$ cat src/rtl/mac_reg_pkg.sv
// mac_reg_pkg: shared types and constants for the MAC register-port arbiter
// Contents: state_t (IDLE/ACCESS/ACK), default address/data widths, timeout read-data pattern.
package mac_reg_pkg;
    typedef enum logic [1:0] {IDLE, ACCESS, ACK} state_t;
    localparam int MAC_REG_AW = 14;
    localparam int MAC_REG_DW = 32;
    localparam logic [31:0] MAC_REG_TMO_DATA = 32'hDEAD_BEEF;
endpackage

$ cat src/rtl/mac_reg_rr_pick.sv
// mac_reg_rr_pick: combinational round-robin pick, first requester at/after ptr cyclically
// Ports: i_req (request vector), i_ptr (rotation start) -> o_idx (chosen index), o_valid (any request).
module mac_reg_rr_pick #(
    parameter int N  = 2,
    parameter int PW = 1
) (
    input  logic [N-1:0]  i_req,
    input  logic [PW-1:0] i_ptr,
    output logic [PW-1:0] o_idx,
    output logic          o_valid
);
    always_comb begin
        o_idx   = '0;
        o_valid = |i_req;
        // Walk the rotation from farthest to nearest so the nearest pending requester wins.
        for (int k = N - 1; k >= 0; k--) begin
            int j;
            j = int'(i_ptr) + k;
            if (j >= N) j = j - N;
            if (i_req[j]) o_idx = PW'(j);
        end
    end
endmodule

$ cat src/rtl/mac_reg_arbiter.sv
// mac_reg_arbiter: round-robin sharing of one Avalon-MM MAC register port among NREQ requesters
// Ports: clk, rst_n (async active-low); i_req_rd/i_req_wr/i_req_addr/i_req_writedata from requesters;
//   o_req_ack/o_req_err/o_req_readdata back to them; o_m_addr/o_m_read/o_m_write/o_m_writedata,
//   i_m_waitrequest/i_m_readdata on the MAC side; o_busy high outside IDLE.
// Option: define MAC_REG_TIMEOUT_EN to abort accesses stalled by waitrequest for TMO_CYC cycles.
module mac_reg_arbiter
    import mac_reg_pkg::*;
#(
    parameter int NREQ    = 2,
    parameter int AW      = MAC_REG_AW,
    parameter int DW      = MAC_REG_DW,
    parameter int TMO_CYC = 1024
) (
    input  logic              clk,
    input  logic              rst_n,
    input  logic [NREQ-1:0]   i_req_rd,
    input  logic [NREQ-1:0]   i_req_wr,
    input  logic [NREQ*AW-1:0] i_req_addr,
    input  logic [NREQ*DW-1:0] i_req_writedata,
    output logic [NREQ-1:0]   o_req_ack,
    output logic [NREQ-1:0]   o_req_err,
    output logic [DW-1:0]     o_req_readdata,
    output logic [AW-1:0]     o_m_addr,
    output logic              o_m_read,
    output logic              o_m_write,
    output logic [DW-1:0]     o_m_writedata,
    input  logic              i_m_waitrequest,
    input  logic [DW-1:0]     i_m_readdata,
    output logic              o_busy
);
    localparam int PW = $clog2(NREQ);
    state_t          r_state, w_next;
    logic [PW-1:0]   r_ptr, r_idx, w_idx;
    logic            w_valid, w_tmo, w_done, r_wr, r_err;
    logic [AW-1:0]   r_addr;
    logic [DW-1:0]   r_wdata, r_rdata;
    logic            w_grant;
    mac_reg_rr_pick #(.N(NREQ), .PW(PW)) u_pick (
        .i_req   (i_req_rd | i_req_wr),
        .i_ptr   (r_ptr),
        .o_idx   (w_idx),
        .o_valid (w_valid)
    );
    assign w_grant = (r_state == IDLE) && w_valid;
`ifdef MAC_REG_TIMEOUT_EN
    logic [15:0] r_tmo;
    assign w_tmo = (r_state == ACCESS) && i_m_waitrequest && (r_tmo == 16'(TMO_CYC - 1));
    always_ff @(posedge clk or negedge rst_n) begin
        if (!rst_n) begin
            r_tmo <= '0;
        end else begin
            r_tmo <= (r_state == ACCESS) ? r_tmo + 16'd1 : '0;
        end
    end
`else
    logic w_unused_tmo;
    assign w_unused_tmo = (TMO_CYC < 1);
    assign w_tmo = 1'b0;
`endif
    assign w_done = !i_m_waitrequest || w_tmo;
    always_ff @(posedge clk or negedge rst_n) begin
        if (!rst_n) r_state <= IDLE;
        else        r_state <= w_next;
    end
    always_comb begin
        w_next = (r_state == IDLE)   ? (w_valid ? ACCESS : IDLE) :
                 (r_state == ACCESS) ? (w_done ? ACK : ACCESS) : IDLE;
    end
    always_ff @(posedge clk or negedge rst_n) begin
        if (!rst_n) begin
            r_ptr   <= '0;
            r_idx   <= '0;
            r_addr  <= '0;
            r_wdata <= '0;
            r_rdata <= '0;
            r_wr    <= 1'b0;
            r_err   <= 1'b0;
        end else begin
            if (w_grant) begin
                r_idx   <= w_idx;
                r_addr  <= i_req_addr[int'(w_idx)*AW +: AW];
                r_wdata <= i_req_writedata[int'(w_idx)*DW +: DW];
                // A write takes priority when a requester raises both rd and wr.
                r_wr    <= i_req_wr[w_idx];
                r_err   <= 1'b0;
            end
            if (r_state == ACCESS && !i_m_waitrequest && !r_wr) r_rdata <= i_m_readdata;
            if (w_tmo) begin
                r_rdata <= DW'(MAC_REG_TMO_DATA);
                r_err   <= 1'b1;
            end
            if (r_state == ACK) r_ptr <= (r_idx == PW'(NREQ - 1)) ? '0 : r_idx + PW'(1);
        end
    end
    always_comb begin
        o_busy         = (r_state != IDLE);
        o_m_read       = (r_state == ACCESS) && !r_wr;
        o_m_write      = (r_state == ACCESS) && r_wr;
        o_m_addr       = r_addr;
        o_m_writedata  = r_wdata;
        o_req_readdata = r_rdata;
        o_req_ack      = (r_state == ACK) ? (NREQ'(1) << r_idx) : '0;
        o_req_err      = (r_state == ACK && r_err) ? (NREQ'(1) << r_idx) : '0;
    end
endmodule

$ cat config.mk
export PLATFORM = ihp-sg13g2
export DESIGN_NAME = mac_reg_arbiter
export DESIGN_NICKNAME = d
export VERILOG_FILES = /design/src/rtl/mac_reg_pkg.sv /design/src/rtl/mac_reg_rr_pick.sv /design/src/rtl/mac_reg_arbiter.sv
export SDC_FILE = /design/constraint.sdc
export NUM_CORES = 1
export LEC_CHECK = 0
export BUFFER_PORTS_ARGS = -buffer_cell sg13g2_buf_4
export CORE_MARGIN = 20
export CORE_UTILIZATION = 40
export DETAILED_ROUTE_END_ITERATION = 6
export PLACE_DENSITY = 0.74
export SYNTH_ARGS = -nofsm -noshare
export SYNTH_HDL_FRONTEND = slang
export SYNTH_HIERARCHICAL = 1
export SYNTH_SLANG_ARGS = --single-unit
$ cat constraint.sdc
create_clock -name clk -period 1.1 [get_ports clk]
set_input_delay 0.22 -clock clk [delete_from_list [all_inputs] [get_ports clk]]
set_output_delay 0.22 -clock clk [all_outputs]
set_load 0.05 [all_outputs]
$ cat ihp-sg13g2_excerpts/config.mk
# Excerpt of ihp-sg13g2/config.mk
# A value set with ?= is a default, which the design's own settings replace.
export DONT_USE_CELLS += \
sg13g2_lgcp_1 \
sg13g2_sighold \
sg13g2_slgcp_1 \
sg13g2_dfrbp_2
export MIN_ROUTING_LAYER    ?= Metal2
export MAX_ROUTING_LAYER    ?= Metal5
$ cat ihp-sg13g2_excerpts/tech.lef
# Excerpt of ihp-sg13g2/lef/sg13g2_tech.lef
LAYER Metal2
  TYPE ROUTING ;
  DIRECTION VERTICAL ;
  PITCH 0.48 ;
  WIDTH 0.20 ;
END Metal2
LAYER Metal3
  TYPE ROUTING ;
  DIRECTION HORIZONTAL ;
  PITCH 0.42 ;
  WIDTH 0.20 ;
END Metal3
LAYER Metal4
  TYPE ROUTING ;
  DIRECTION VERTICAL ;
  PITCH 0.48 ;
  WIDTH 0.20 ;
END Metal4
LAYER Metal5
  TYPE ROUTING ;
  DIRECTION HORIZONTAL ;
  PITCH 0.42 ;
  WIDTH 0.20 ;
END Metal5
# Excerpt of ihp-sg13g2/lef/sg13g2_stdcell.lef
SITE CoreSite
  CLASS CORE ;
  SIZE 0.48 BY 3.78 ;
END CoreSite
$ cat ihp-sg13g2_excerpts/setRC.tcl
# Excerpt of ihp-sg13g2/setRC.tcl
# Resistance in kohm and capacitance in pF, per um of wire. Final timing uses extracted values instead.
set_layer_rc -layer Metal2 -resistance 2.53519E-03 -capacitance 1.69121E-04
set_layer_rc -layer Metal3 -resistance 1.54329E-03 -capacitance 1.82832E-04
set_layer_rc -layer Metal4 -resistance 6.31424E-04 -capacitance 1.66454E-04
set_layer_rc -layer Metal5 -resistance 6.84051E-04 -capacitance 8.57431E-05
set_wire_rc -signal -resistance 2.07259E-03 -capacitance 1.73072E-04
set_wire_rc -clock -resistance 2.48603E-03 -capacitance 1.44812E-04
$ cat ihp-sg13g2_excerpts/cells.lib
/* An excerpt, not the whole library; the values are those that the flow read. Cells: for some kinds
   of gate, the type with the most instances after synthesis of run 1. It also covers part of the
   worst setup path after synthesis of run 1. Delay tables are given for some arcs of that path.
   Everything else is left out. */
/* ihp-sg13g2/lib/sg13g2_stdcell_typ_1p20V_25C.lib */
library (sg13g2_stdcell_typ_1p20V_25C) {
  delay_model : table_lookup;
  capacitive_load_unit (1,pf);
  leakage_power_unit : "1pW";
  time_unit : "1ns";
  voltage_unit : "1V";
  nom_temperature : 25;
  nom_voltage : 1.2;
  operating_conditions (sg13g2_stdcell_typ_1p20V_25C) {
    process : 1;
    temperature : 25;
    voltage : 1.2;
  }
  lu_table_template (TIMING_DELAY_7x7ds1) {
    variable_1 : input_net_transition;
    variable_2 : total_output_net_capacitance;
  }
  cell (sg13g2_dfrbpq_1) {
    area : 48.9888;
    cell_leakage_power : 510.516;
    pin (Q) {
      direction : "output";
      function : "IQ";
    }
    pin (CLK) {
      direction : "input";
      capacitance : 0.00276968;
    }
    pin (D) {
      direction : "input";
      capacitance : 0.00141962;
    }
    pin (RESET_B) {
      direction : "input";
      capacitance : 0.00508666;
    }
    ff (IQ,IQN) {
      clear : "RESET_B'";
      clocked_on : "CLK";
      next_state : "D";
    }
  }
  cell (sg13g2_mux2_1) {
    area : 18.144;
    cell_leakage_power : 246.339;
    pin (X) {
      direction : "output";
      function : "(!S*A0)+(S*A1)";
      timing () {
        related_pin : "A0";
        timing_sense : positive_unate;
        timing_type : combinational;
        cell_fall (TIMING_DELAY_7x7ds1) {
          index_1 ("0.0186, 0.0966, 0.174, 0.3294, 0.6408, 1.263, 2.5074");
          index_2 ("0.001, 0.0234, 0.039, 0.0648, 0.108, 0.18, 0.3");
          values ( \
            "0.0971854, 0.171616, 0.209093, 0.267538, 0.363944, 0.523848, 0.790087", \
            "0.128783, 0.204304, 0.241968, 0.300432, 0.396833, 0.557041, 0.823281", \
            "0.152721, 0.23051, 0.268471, 0.327405, 0.423886, 0.583899, 0.850116", \
            "0.188436, 0.271403, 0.310242, 0.369712, 0.466601, 0.626813, 0.893201", \
            "0.238917, 0.332161, 0.371955, 0.432103, 0.529344, 0.689808, 0.956511", \
            "0.307178, 0.415934, 0.45792, 0.520382, 0.617178, 0.778138, 1.04525", \
            "0.401057, 0.532151, 0.580746, 0.646987, 0.747363, 0.908586, 1.17439" \
          );
        }
      }
    }
    pin (A0) {
      direction : "input";
      capacitance : 0.00278055;
    }
    pin (A1) {
      direction : "input";
      capacitance : 0.00288461;
    }
    pin (S) {
      direction : "input";
      capacitance : 0.00505031;
    }
  }
  cell (sg13g2_nand2b_1) {
    area : 9.072;
    pin (Y) {
      direction : "output";
      function : "!(!A_N*B)";
      timing () {
        related_pin : "B";
        timing_sense : negative_unate;
        timing_type : combinational;
        cell_rise (TIMING_DELAY_7x7ds1) {
          index_1 ("0.0186, 0.0966, 0.174, 0.3294, 0.6408, 1.263, 2.5074");
          index_2 ("0.001, 0.0234, 0.039, 0.0648, 0.108, 0.18, 0.3");
          values ( \
            "0.0261567, 0.0904872, 0.133911, 0.205497, 0.325273, 0.524883, 0.85685", \
            "0.0523392, 0.133828, 0.178331, 0.250164, 0.369948, 0.569893, 0.901993", \
            "0.0661732, 0.168479, 0.217948, 0.292339, 0.412477, 0.611799, 0.94405", \
            "0.0846568, 0.222798, 0.284512, 0.370442, 0.498059, 0.700032, 1.03219", \
            "0.107456, 0.302077, 0.38495, 0.496777, 0.649932, 0.870633, 1.21111", \
            "0.133244, 0.404969, 0.52356, 0.674861, 0.878904, 1.1514, 1.53669", \
            "0.157814, 0.532113, 0.700797, 0.920418, 1.20266, 1.57268, 2.06406" \
          );
        }
      }
    }
    pin (A_N) {
      direction : "input";
      capacitance : 0.00224218;
    }
    pin (B) {
      direction : "input";
      capacitance : 0.00302537;
    }
  }
  cell (sg13g2_or2_1) {
    area : 9.072;
    cell_leakage_power : 114.895;
    pin (X) {
      direction : "output";
      function : "(A+B)";
      timing () {
        related_pin : "A";
        timing_sense : positive_unate;
        timing_type : combinational;
        cell_fall (TIMING_DELAY_7x7ds1) {
          index_1 ("0.0186, 0.0966, 0.174, 0.3294, 0.6408, 1.263, 2.5074");
          index_2 ("0.001, 0.0234, 0.039, 0.0648, 0.108, 0.18, 0.3");
          values ( \
            "0.0927283, 0.157376, 0.193404, 0.251186, 0.347438, 0.507274, 0.773598", \
            "0.122088, 0.187558, 0.223618, 0.281505, 0.377676, 0.537585, 0.803749", \
            "0.142595, 0.209748, 0.246085, 0.304107, 0.400403, 0.56034, 0.826462", \
            "0.172335, 0.242905, 0.279786, 0.338107, 0.434607, 0.594686, 0.861024", \
            "0.213307, 0.291009, 0.328787, 0.387454, 0.484162, 0.64445, 0.910705", \
            "0.26711, 0.357022, 0.396859, 0.456482, 0.553222, 0.713341, 0.979829", \
            "0.336375, 0.446058, 0.490839, 0.553883, 0.653295, 0.813734, 1.08136" \
          );
        }
      }
    }
    pin (A) {
      direction : "input";
      capacitance : 0.00246875;
    }
    pin (B) {
      direction : "input";
      capacitance : 0.00229712;
    }
  }
}
# Yosys cells after proc, flatten, opt, wreduce, memory -nomap -nowiden

Index checks and enable logic that the tools add are counted.

$add $sub $neg: 4
Multipliers: 1
$lt $le $gt $ge: 5
Eq/ne operators: 2
Shifts and indexed selects: 3
Mux-type cells: 18
Bitwise operators: 1
Reduce and logical (&&, ||, !) cells: 10

Operators by type and width:

| cell                                                                | number |
|---|---|
| < comparator 32 x 3 -> 1 bit (second input constant)                | 2 |
| two-way mux 32 bit                                                  | 2 |
| variable part select 64 x 7 -> 32 bit                               | 1 |
| greater-or-equal comparator 32 x 3 -> 1 bit (second input constant) | 1 |
| subtractor 32 x 3 -> 32 bit (second input constant)                 | 1 |
| variable part select 28 x 6 -> 14 bit                               | 1 |
| two-way mux 1 bit                                                   | 12 |
| two-way mux 2 bit                                                   | 4 |
| logical AND 1 bit                                                   | 5 |
| multiplier 1 x 3 -> 4 bit (second input constant)                   | 1 |
| subtractor 1 x 2 -> 3 bit (second input constant)                   | 1 |
| adder 1 x 1 -> 2 bit (second input constant)                        | 1 |
| == test 2 x 1 -> 1 bit (second input constant)                      | 1 |
| == test 2 bit (second input constant)                               | 1 |
| greater-or-equal comparator 1 x 2 -> 1 bit (second input constant)  | 1 |
| logical NOT 1 bit                                                   | 2 |
| logical NOT 2 bit                                                   | 1 |
| < comparator 1 x 2 -> 1 bit (second input constant)                 | 1 |
| bitwise OR 2 bit                                                    | 1 |
| nonzero test 2 bit                                                  | 1 |
| OR reduction 2 bit                                                  | 1 |
| left shift 1 x 1 -> 2 bit (first input constant)                    | 1 |
| adder 1 bit (second input constant)                                 | 1 |

Flip-flop bits (word level): 83
Bits of input ports: 131
Output and inout port bits: 85

# Longest topological paths before layout

Gate-level depths: netlist of run 1.

Word-level depth: 10
Depth in mapped cells: 8
Mapped depth without buffers: 5

# Modules after synthesis

Netlist of run 1, hierarchy kept.

Modules (own cells, without submodules):

| module          | times used | cells an instance | area an instance (µm²) | sequential area each (µm²) |
|---|---|---|---|---|
| mac_reg_arbiter | 1          | 247               | 6862.1                 | 4066.1 |
| mac_reg_rr_pick | 1          | 3                 | 27.2                   | 0.0 |

# Worst setup path after synthesis of run 1

No wires, ideal clock.

Kind: input -> register
From: input port i_req_wr[0]
To: register r_addr[0], in the netlist o_m_addr[0]
Arrival: 1.045 ns
Slack: -0.068 ns
Cell stages on the path: 7
Buffers on the path: 2
Path through: or2_1 -> nand2b_1 -> and2_1 -> buf_2 -> buf_2 -> mux2_1 -> mux2_1

Longest elaborated chain between the ends: 8
Elaborated cells on any way between the ends: 13
Those cells by class: mul (1); shift (1); mux (8); bitwise (1); reduce/logical (2)

Ends and longest elaborated chain:

| what                                                 | line                  | RTL |
|---|---|---|
| start: declaration                                   | mac_reg_arbiter.sv:17 | `input logic [NREQ-1:0] i_req_wr,` |
| bitwise OR 2 bit *                                   | mac_reg_arbiter.sv:39 | `.i_req (i_req_rd \| i_req_wr),` |
| two-way mux 1 bit (implied by the code) (3 in a row) | mac_reg_rr_pick.sv:20 | `if (i_req[j]) o_idx = PW'(j);` |
| two-way mux 1 bit                                    | mac_reg_rr_pick.sv:20 |  |
| two-way mux 1 bit *                                  | mac_reg_rr_pick.sv:20 |  |
| via w_idx                                            | mac_reg_arbiter.sv:33 | `logic [PW-1:0] r_ptr, r_idx, w_idx;` |
| multiplier 1 x 3 -> 4 bit *                          | mac_reg_arbiter.sv:81 | `r_addr <= i_req_addr[int'(w_idx)*AW +: AW];` |
| variable part select 28 x 6 -> 14 bit *              | mac_reg_arbiter.sv:81 |  |
| end signal: assignment                               | mac_reg_arbiter.sv:81 |  |
| end: declaration                                     | mac_reg_arbiter.sv:35 | `logic [AW-1:0] r_addr;` |

Mark *: on every way through the listed nets, which the timed path passes. The rest lies on a longest branch. The select of a mux whose other input is x is not followed.
A chain may end at the register's enable or synchronous reset.

# Worst setup path in the final report of run 1

From: register r_state[0]
To: register r_wdata[28], in the netlist o_m_writedata[28]

Longest elaborated chain between the ends: 2

Ends and longest elaborated chain:

| what                     | line                  | RTL |
|---|---|---|
| start: declaration       | mac_reg_arbiter.sv:32 | `state_t r_state, w_next;` |
| start signal: assignment | mac_reg_arbiter.sv:63 | `else r_state <= w_next;` |
| logical NOT 2 bit        | mac_reg_arbiter.sv:44 | `assign w_grant = (r_state == IDLE) && w_valid;` |
| logical AND 1 bit        | mac_reg_arbiter.sv:44 |  |
| end signal: assignment   | mac_reg_arbiter.sv:82 | `r_wdata <= i_req_writedata[int'(w_idx)*DW +: DW];` |
| end: declaration         | mac_reg_arbiter.sv:36 | `logic [DW-1:0] r_wdata, r_rdata;` |

Every way passes these cells.

# Cells and area after synthesis of run 1, for the excerpt's cell types

Cells by type:

| cell             | number | area of all instances (µm²) |
|---|---|---|
| mux2_1           | 127    | 2304.3 |
| dfrbpq_1         | 83     | 4066.1 |
| or2_1            | 5      | 45.4 |
| nand2b_1         | 3      | 27.2 |
| other types (14) | 32     | 446.3 |
| total            | 250    | 6889.3 |

# Cell delays on the worst setup path before layout of run 1

No wires, ideal clock.

Kind: input -> register
Input arrival: 0.2200 ns

Arcs:

| cell     | timing arc | transitions  | slew at the input (ns) | fanout | load (pF) | arc delay (ns) | output arrival (ns) |
|---|---|---|---|---|---|---|---|
| or2_1    | A -> X     | fall -> fall | 0.0000                 | 2      | 0.0054    | 0.0983         | 0.3183 |
| nand2b_1 | B -> Y     | fall -> rise | 0.0346                 | 1      | 0.0026    | 0.0363         | 0.3547 |
| and2_1   | B -> X     | rise -> rise | 0.0283                 | 3      | 0.0072    | 0.0939         | 0.4486 |
| buf_2    | A -> X     | rise -> rise | 0.0432                 | 10     | 0.0461    | 0.1373         | 0.5859 |
| buf_2    | A -> X     | rise -> rise | 0.1029                 | 10     | 0.0510    | 0.1726         | 0.7585 |
| mux2_1   | S -> X     | rise -> fall | 0.1130                 | 1      | 0.0027    | 0.1816         | 0.9401 |
| mux2_1   | A0 -> X    | fall -> fall | 0.0340                 | 1      | 0.0014    | 0.1049         | 1.0450 |

Arrival: 1.0450 ns
Data required time: 0.9766 ns
Slack: -0.0684 ns

==> results.tsv, run 1 <==
metric	value	unit
via_per_inst	5.10	
grt_overflow	0	
grtUsageTotal	0.0781	
cts_buffer_depth	2	
hold_viol_final	0	
outcome	finished, violations left	
startpoint_type	register	
via_count	2721	
power_density	1500	nW/um2
grt_pass1_wl	24400	um
die_area	29300	um2
finalSetupViolCount	0	
grt_max_degree	17	
synth_top_area_frac	0.590	
netlist_area	6890	um2
tightest_slew	0.187	ns
slew_headroom	0.925	
worstPathMaxFanout	8	
ir_worst_vdd	0.0181	V
pin_count	216	
detail_route.wl_per_cell	31.4	um
die_height	171	um
maxCapViolations	0	
dp_slack	-0.101	ns
rows	34	
worstSetupPathType	reg2reg	
antennaDiodeCount	0	
cts.sinks	83	
drive_gt1_frac	0.507	
rsz0062_at_grt	yes	
fin_ws	0.0313	ns
totalWireLength	16800	um
clkLatencyLatePin	0.33	ns
htreeDepth	4	
syn_area_per_cell	27.6	um2
area.growth.synth_to_final	57.9	%
skew	0.00240	ns
min_period_over_period	0.972	
core_area	16800	um2
io_buffers	213	
routabilityCongestion	0.614	
synthCells	250	
clock.fmax	936	MHz
violations	fanout limit	
maxSlewViolCount	0	
setup_tns	0	ns
antenna_found_initial	0	
clk_pin_slew	0.03	ns
die_width	171	um
drtPass1Iterations	4	
initial_core_util	0.409	
nNetsFinal	654	
yosys.cell_types.count	18	
dr.first_iter.drc_count	47	
ys_seq_area_frac	0.590	
cts_tree	built	
min_path_type	in2reg	
route.detailed.drc	0	
grt_pass1_vias	3206	
ant_nets	0	
cts_made_buffers	17	
yosys.area.top_type	dfrbpq_1	
drv_fanout	1	
min_period	1.07	ns
hpwl	14500	um
num_tap_cells	0	
endpoint_kind	register	
cts-root-buf	buf_4	
yosys_warnings	4	
synthTopCellsByArea	dfrbpq_1 59%, mux2_1 33%, buf_16 2.0%	
ys_seq_elements	83	
p_leak	488	nW
worstPathRequired	1.31	ns
power.total	16.3	mW
critical_path_arrival	1.28	ns
report_power, final:
group	internal, mW	switching (mW)	total, mW
Combinational	3.70	3.90	7.60
Sequential	6.19	0.566	6.76
Clock	1.13	0.795	1.93
Total	11.0	5.26	16.3
worst paths after layout:
path	endpoint	depth (start not counted)	slack, ns	start
max reg2reg	o_m_writedata[28]	7	0.03	r_state[0]
min	r_state[1]	2	0.03	i_m_waitrequest
max	o_m_writedata[28]	7	0.03	r_state[0]
min reg2reg	r_state[1]	2	0.32	r_state[0]
min in group asynchronous	o_m_writedata[28]	1	0.11	rst_n
max in group asynchronous	o_m_writedata[15]	3	0.67	rst_n
routing by layer:
layer   vias to the layer above  routed length [um]  GRT usage
Metal5                        -                   0          0
Metal4                        0                  41          0
Metal3                        4                9170      0.152
Metal1                     1506                   -          -
Metal2                     1211                7550      0.160
state kept, by name, indices dropped and copies added (netlist names):
name            flops
o_m_addr           14
r_wr                1
r_idx               1
r_state             2
r_ptr               1
o_m_writedata      32
o_req_readdata     32
cell usage after synthesis:
cell and count:
buf_4 4, nand2_1 1, nor2_1 5, buf_2 3, buf_1 4, nand2b_1 3, tielo 1, mux2_1 127
dfrbpq_1 83, and2_1 1, inv_1 3, nand2b_2 1, a21oi_1 1, buf_8 3, buf_16 3, a21o_1 1
or3_1 1, or2_1 5
critical path: stages (launching register included):
cell and delay [ns]:
dfrbpq_2 0.19, buf_2 0.08, or2_1 0.13, buf_1 0.08
or2_1 0.12, buf_4 0.11, buf_8 0.10, mux2_1 0.13
timing repair:
item | in CTS | in global routing
endpoints found under the setup margin | 4 | 7
hold buffers | 0 | 0
setup buffers | 2 | 3
pin swaps | 1 | 3
endpoints found under the hold margin | 0 | 0
gates resized for setup | 6 | 8
cells in the final DEF (no fill, tap or decap), drive strengths merged:
cell type,n
buf,287
mux2,127
dfrbpq,83
inv,16
or2,5
nor2,5
nand2b,4
tielo,2
nand2,1
a21oi,1
or3,1
a21o,1
and2,1
per-stage QoR:
stage | area [um2] | utilization | hold slack (ns) | cells
4_1_cts | 10800 | 0.642 | 0.0119 | 531
2_1_floorplan | 6910 | - | 0.247 | 251
5_1_grt | 10900 | 0.646 | 0.00289 | 534
3_3_place_gp | 10300 | 0.612 | 0.267 | 499
3_5_place_dp | 10300 | 0.612 | 0.264 | 499
6_report | 10900 | 0.646 | 0.0265 | 534
area by class of cell:
cell class,instances,area (um2)
clock buffers,17,392
clock inverters,13,70.8
fillers,789,5960
inverters,3,16.3
multi-input cells,146,2500
flip-flops and latches,83,4070
tie cells,2,14.5
repair buffers,270,3820
cells by family after synthesis:
| group | after synthesis | synth area share |
|---|---|---|
| flops | 83 | 0.590 |
| simple gates | 17 | 0.0221 |
| other cells | 1 | 0.00105 |
| buf+inv | 20 | 0.0490 |
| compound gates | 2 | 0.00316 |
| mux | 127 | 0.334 |
Note: power is estimated with default switching activity, not from simulation.
==> inputs of run 2 (changes only) <==
- CORE_ASPECT_RATIO: default -> 0.6
==> run 2 against run 1 <==
The run still ends with fanout limit unresolved; register-to-register slack gained 0.06 ns; critical path depth fell by 4; clock power is 65% higher; fmax rose by 0.69%; power rose by 8.3%; critical path type is now reg2out.
==> results.tsv, run 2 (synthesized netlist as in run 1, its figures left out) <==
metric	value	unit	change
fillers	739		-6.3%
num_tap_cells	0		unchanged
drive_gt1_frac	0.505		-0.00273
dp_slack	-0.128	ns	-0.0262 ns
grt_max_degree	17		unchanged
switching_power	5.51	mW	+4.8%
swShare	0.313		-0.0104
slew_headroom	0.910		-0.0150
mostFrequentLayoutCell	buf_4		
cts.sinks	83		unchanged
outcome	finished, violations left		
min_period_over_period	0.965		-0.00662
die_area	29700	um2	+1.2%
die_width	209	um	+22%
layout.cells.non_filler	525		-1.7%
cpLargestDelayFamily	simple AND/OR/NAND/NOR gates		
dr.first_iter.drc_count	95		+100%
cp_num_buf_inv	1		-3
routabilityCongestion	0.618		+0.67%
pwr-share-comb	0.434		-0.033
min_path_cells	2		unchanged
via_per_inst	5.44		+6.8%
regToRegStartpoint	r_state[1]		
rows	26		-24%
maxCapViolations	0		unchanged
route.detailed.drc	0		unchanged
slowest_delay	0.20	ns	about the same
min_path_type	in2reg		
cp.depth	3		-4
min_period	1.06	ns	-0.00728 ns
p_seq_frac	0.385		-0.030
p_leak	465	nW	-4.7%
grt_pass1_vias	3415		+6.5%
rsz0062_at_grt	yes		
startpoint_type	register		
maxSlewViolCount	0		unchanged
antennaDiodeCount	0		unchanged
grt_pass1_wl	26000	um	+6.6%
hpwl	14900	um	+2.7%
clock.fmax	942	MHz	+0.69%
cts_made_buffers	17		unchanged
hold_buffers	0		unchanged
skew	0.00195	ns	-0.000453 ns
worstPathRequired	0.88	ns	-0.43 ns
via_count	2857		+5.0%
reg2reg_depth	5		-2
nNetsFinal	645		-1.4%
grtUsageTotal	0.0806		+0.00251
clkPwrFrac	0.181		+0.063
pin_count	216		unchanged
power_density	1570	nW/um2	+5.1%
cts-root-buf	buf_8		
path_cells	nand2b_2 > nor2_1 > buf_4		
min_to	r_state[1]		
dp_cells	493		-1.2%
htreeDepth	4		unchanged
worstSetupPathType	reg2out		
initial_core_util	0.415		+0.00581
ff2ff_setup_slack	0.09	ns	+0.06 ns
fin_ws	0.0386	ns	+0.00728 ns
die_height	142	um	-17%
reg2reg_to	o_req_readdata[1]		
drtPass1Iterations	4		unchanged
worstPathMaxFanout	4		-4
detail_route.wl_per_cell	33.4	um	+6.4%
critical_path_arrival	0.84	ns	-0.44 ns
io_buffers	213		unchanged
p_int	12.1	mW	+9.9%
area.growth.synth_to_final	62.7	%	
totalWireLength	17500	um	+4.6%
hold_ws	0.0679	ns	+0.0414 ns
core_area	16600	um2	-1.4%
ant_nets	0		unchanged
drv_fanout	1		unchanged
tightest_slew	0.225	ns	+0.0377 ns
antenna_found_initial	0		unchanged
hold_viol_final	0		unchanged
multi_input_comb_area	2500	um2	about the same
cp_slowest_cell	dfrbpq_1		
regArea	4070	um2	about the same
endpoint_kind	output pin		
cts_tree	built		
violations	fanout limit		
finalSetupViolCount	0		unchanged
cts_buffer_depth	2		unchanged
clk_pin_slew	0.03	ns	about the same
grt_overflow	0		unchanged
hp-start	i_m_waitrequest		
ir_worst_vdd	0.0234	V	+29%
mostFrequentLayoutCells	213 x buf_4, 127 x mux2_1, 82 x dfrbpq_1		
clkLatencyLatePin	0.29	ns	-0.04 ns
## run 2: cell count changes in the layout (fill, tap and decap cells not counted), sizes merged
cell / before / now
buf: 287 / 278
## run 2: worst reg2reg max path, stage by stage (launching register included)
cell and delay, ns:
dfrbpq_1 0.20, nand2b_2 0.14, or3_1 0.16, buf_4 0.11
buf_2 0.14, mux2_1 0.15
## run 2: power by group through the flow
stage	Sequential [mW]	Combinational, mW	Clock [mW]
2_1_floorplan	8.97	2.54	0
3_3_place_gp	6.80	7.57	0
6_report	6.79	7.65	3.19
3_5_place_dp	6.81	7.64	0
4_1_cts	6.80	7.69	3.24
5_1_grt	6.92	7.98	3.35
## run 2: worst max-delay path by stage
stage / startpoint / end / slack (ns)
2_1_floorplan: i_req_wr[0] / o_m_addr[0] / -0.04
3_3_place_gp: i_req_wr[0] / o_m_writedata[20] / -0.1
3_5_place_dp: i_req_wr[0] / o_m_addr[9] / -0.13
4_1_cts: r_state[0] / o_req_ack[0] / 0.0006
5_1_grt: r_state[1] / o_m_write / -0.02
6_report: r_state[1] / o_m_write / 0.04
## run 2: final cells by class
| type | count | area share |
|---|---|---|
| flip-flops and latches | 83 | 0.363 |
| repair buffers | 261 | 0.339 |
| multi-input cells | 146 | 0.223 |
| clock buffers | 17 | 0.0668 |
| clock inverters | 13 | 0.00631 |
| inverters | 3 | 0.00146 |
| tie cells | 2 | 0.00129 |
## run 2: through the flow
stage                     utilization  cell area, um2  power [mW]  setup TNS (ns)
after floorplan                     -            6910        11.5          -0.759
after global placement          0.622           10300        14.4           -3.36
after detailed placement        0.622           10300        14.5           -4.21
after CTS                       0.673           11200        17.7               0
after global routing            0.675           11200        18.3         -0.0255
final                           0.675           11200        17.6               0
## run 2: repair_timing
item | CTS | global route
resized for setup | 4 | 5
endpoints found under the hold margin | 0 | 0
setup buffers | 1 | 1
cloned | 0 | 0
endpoints found under the setup margin | 2 | 5
pin swaps | 0 | 1
## run 2: routing by layer
layer | track usage | wire length, um
Metal2 | 0.163 | 7900
Metal3 | 0.159 | 9610
Metal4 | 0 | 34
Metal5 | 0 | 0
==> inputs of run 3 (changes only) <==
- GPL_TIMING_DRIVEN: default -> 0
- RECOVER_POWER: default -> 100
==> run 3 against run 2 <==
The flow still finishes with violations (fanout limit); worst setup slack got worse by 0.023 ns; routed wire length increased by 1.2%; die area unchanged; clock power about the same; via count is 0.63% lower; combinational power increased by 5.6%; global-route usage is essentially flat; critical path depth rose by 5; critical path type is now reg2reg; critical endpoint is now o_m_addr[2]; largest cell class unchanged.
==> results.tsv, run 3 (synthesized netlist as in run 1, its figures left out) <==
metric	value	unit	change
outcome	finished, violations left		
violations	fanout limit		
grtUsageTotal	0.0809		+0.000264
slew_headroom	0.903		-0.00688
die_width	209	um	unchanged
routed.top_layer	Metal4		
regToRegStartpoint	r_ptr		
fillers	705		-4.6%
initial_core_util	0.415		unchanged
clock.fmax	922	MHz	-2.2%
endpoint_kind	register		
p_leak	457	nW	-1.7%
critical_path_arrival	1.25	ns	+0.41 ns
maxCapViolations	0		unchanged
grt_overflow	0		unchanged
drv_fanout	1		unchanged
rsz0062_at_grt	yes		
min_period_over_period	0.986		+0.0212
worstPathRequired	1.27	ns	+0.39 ns
worstSetupStartpoint	r_ptr		
via_per_inst	5.36		-1.6%
reg2reg_depth	8		+3
grt_max_degree	17		unchanged
finalSetupViolCount	0		unchanged
slowest_delay	0.18	ns	-0.02 ns
io_buffers	213		unchanged
skew	0.00407	ns	+0.00213 ns
path_cells	nand2b_1 > and2_2 > buf_8 > buf_16 > buf_16 > buf_16 > mux2_1 > mux2_1		
drtPass1Iterations	4		unchanged
cp_slowest_cell	dfrbpq_1		
grt_pass1_wl	25900	um	-0.42%
cts_tree	built		
route.detailed.drc	0		unchanged
reg2reg_to	o_m_addr[2]		
setup_tns	0	ns	unchanged
via_count	2839		-0.63%
rows	26		unchanged
maxSlewViolCount	0		unchanged
dp_cells	491		-0.41%
die_area	29700	um2	unchanged
tightest_slew	0.242	ns	+0.0172 ns
metal4WireLength	96	um	+180%
min_period	1.08	ns	+0.0233 ns
routabilityCongestion	0.617		-0.19%
cts_made_buffers	17		unchanged
antenna_found_initial	0		unchanged
pin_count	216		unchanged
mostFrequentLayoutCells	217 x buf_4, 127 x mux2_1, 81 x dfrbpq_1		
antennaDiodeCount	0		unchanged
cts-root-buf	buf_8		
drive_gt1_frac	0.506		+0.000898
area.growth.synth_to_final	66.6	%	
hp-start	i_m_waitrequest		
clk_pin_slew	0.03	ns	about the same
die_height	142	um	unchanged
ant_nets	0		unchanged
setup.worst_path.end	o_m_addr[2]		
nNetsFinal	650		+0.78%
htreeDepth	4		unchanged
wl_metal3	9430	um	-1.9%
worstPathMaxFanout	8		+4
cts_buffer_depth	2		unchanged
mostFrequentLayoutCell	buf_4		
detail_route.wl_per_cell	33.5	um	+0.26%
worstSetupPathType	reg2reg		
min_path_type	in2reg		
totalWireLength	17800	um	+1.2%
cts.sinks	83		unchanged
layout.cells.non_filler	530		+0.95%
hpwl	14900	um	-0.12%
fin_ws	0.0152	ns	-0.0233 ns
num_tap_cells	0		unchanged
dr.first_iter.drc_count	84		-12%
drt-metal2-wl	8230	um	+4.3%
grt_pass1_vias	3385		-0.88%
core_area	16600	um2	unchanged
hold_viol_final	0		unchanged
ir_worst_vdd	0.0176	V	-25%
hold_buffers	0		unchanged
clkLatencyLatePin	0.29	ns	about the same
dp_slack	-0.699	ns	-0.571 ns
power_density	1570	nW/um2	about the same
startpoint_type	register		
ff2ff_setup_slack	0.02	ns	-0.07 ns
path_common_cell	buf_16		
-- run 3: cell count changes in the layout (fill, tap and decap cells not counted), moves of 2 or more --
cell    change
buf_1       +2
buf_16     +10
buf_8      -11
buf_4       +4
-- run 3: where the power goes --
| part | internal [mW] | switching (mW) |
|---|---|---|
| Clock | 2.21 | 0.982 |
| Sequential | 6.20 | 0.564 |
| Combinational | 4.06 | 4.02 |
-- run 3: worst min-delay path by stage --
| stage | endpoint | depth (start not counted) |
|---|---|---|
| after floorplan | r_state[0] | 1 |
| after global placement | r_state[0] | 1 |
| after detailed placement | r_state[0] | 1 |
| after CTS | r_state[1] | 2 |
| after global routing | r_state[1] | 2 |
| final | r_state[1] | 2 |
-- run 3: metal layers --
metal	track usage	up-vias
Metal1	-	1505
Metal2	0.170	1322
Metal3	0.154	12
Metal4	0	0
Metal5	0	-
-- run 3: timing repair --
action | 4_1_cts | 5_1_grt
endpoints found under the setup margin | 86 | 49
setup buffers | 2 | 7
gates resized for setup | 40 | 16
endpoints found under the hold margin | 0 | 0
-- run 3: layout make-up --
type | count | area (um2) | area share
clock buffer | 17 | 749 | 0.0653
clock inverter | 13 | 70.8 | 0.00617
inverter | 3 | 16.3 | 0.00142
multi-input combinational | 146 | 2490 | 0.217
sequential | 83 | 4070 | 0.355
timing repair buffer | 249 | 3640 | 0.317
tie | 2 | 14.5 | 0.00126
buffer | 17 | 419 | 0.0365
-- run 3: per-stage QoR --
step | instance area, um2 | total power [mW] | hold WS [ns] | util
after global routing | 11500 | 18.7 | 0.0560 | 0.691
final | 11500 | 18.0 | 0.0673 | 0.691
after floorplan | 6910 | 11.5 | 0.247 | -
after CTS | 11200 | 17.9 | 0.0522 | 0.677
after global placement | 10000 | 14.2 | 0.263 | 0.602
after detailed placement | 10200 | 14.3 | 0.273 | 0.614
-- run 3: critical path, delay by kind of cell (launching register included) --
family	cells	cell delay [ns]
mux	2	0.31
simple gates	2	0.19
flops	1	0.18
buf+inv	4	0.28
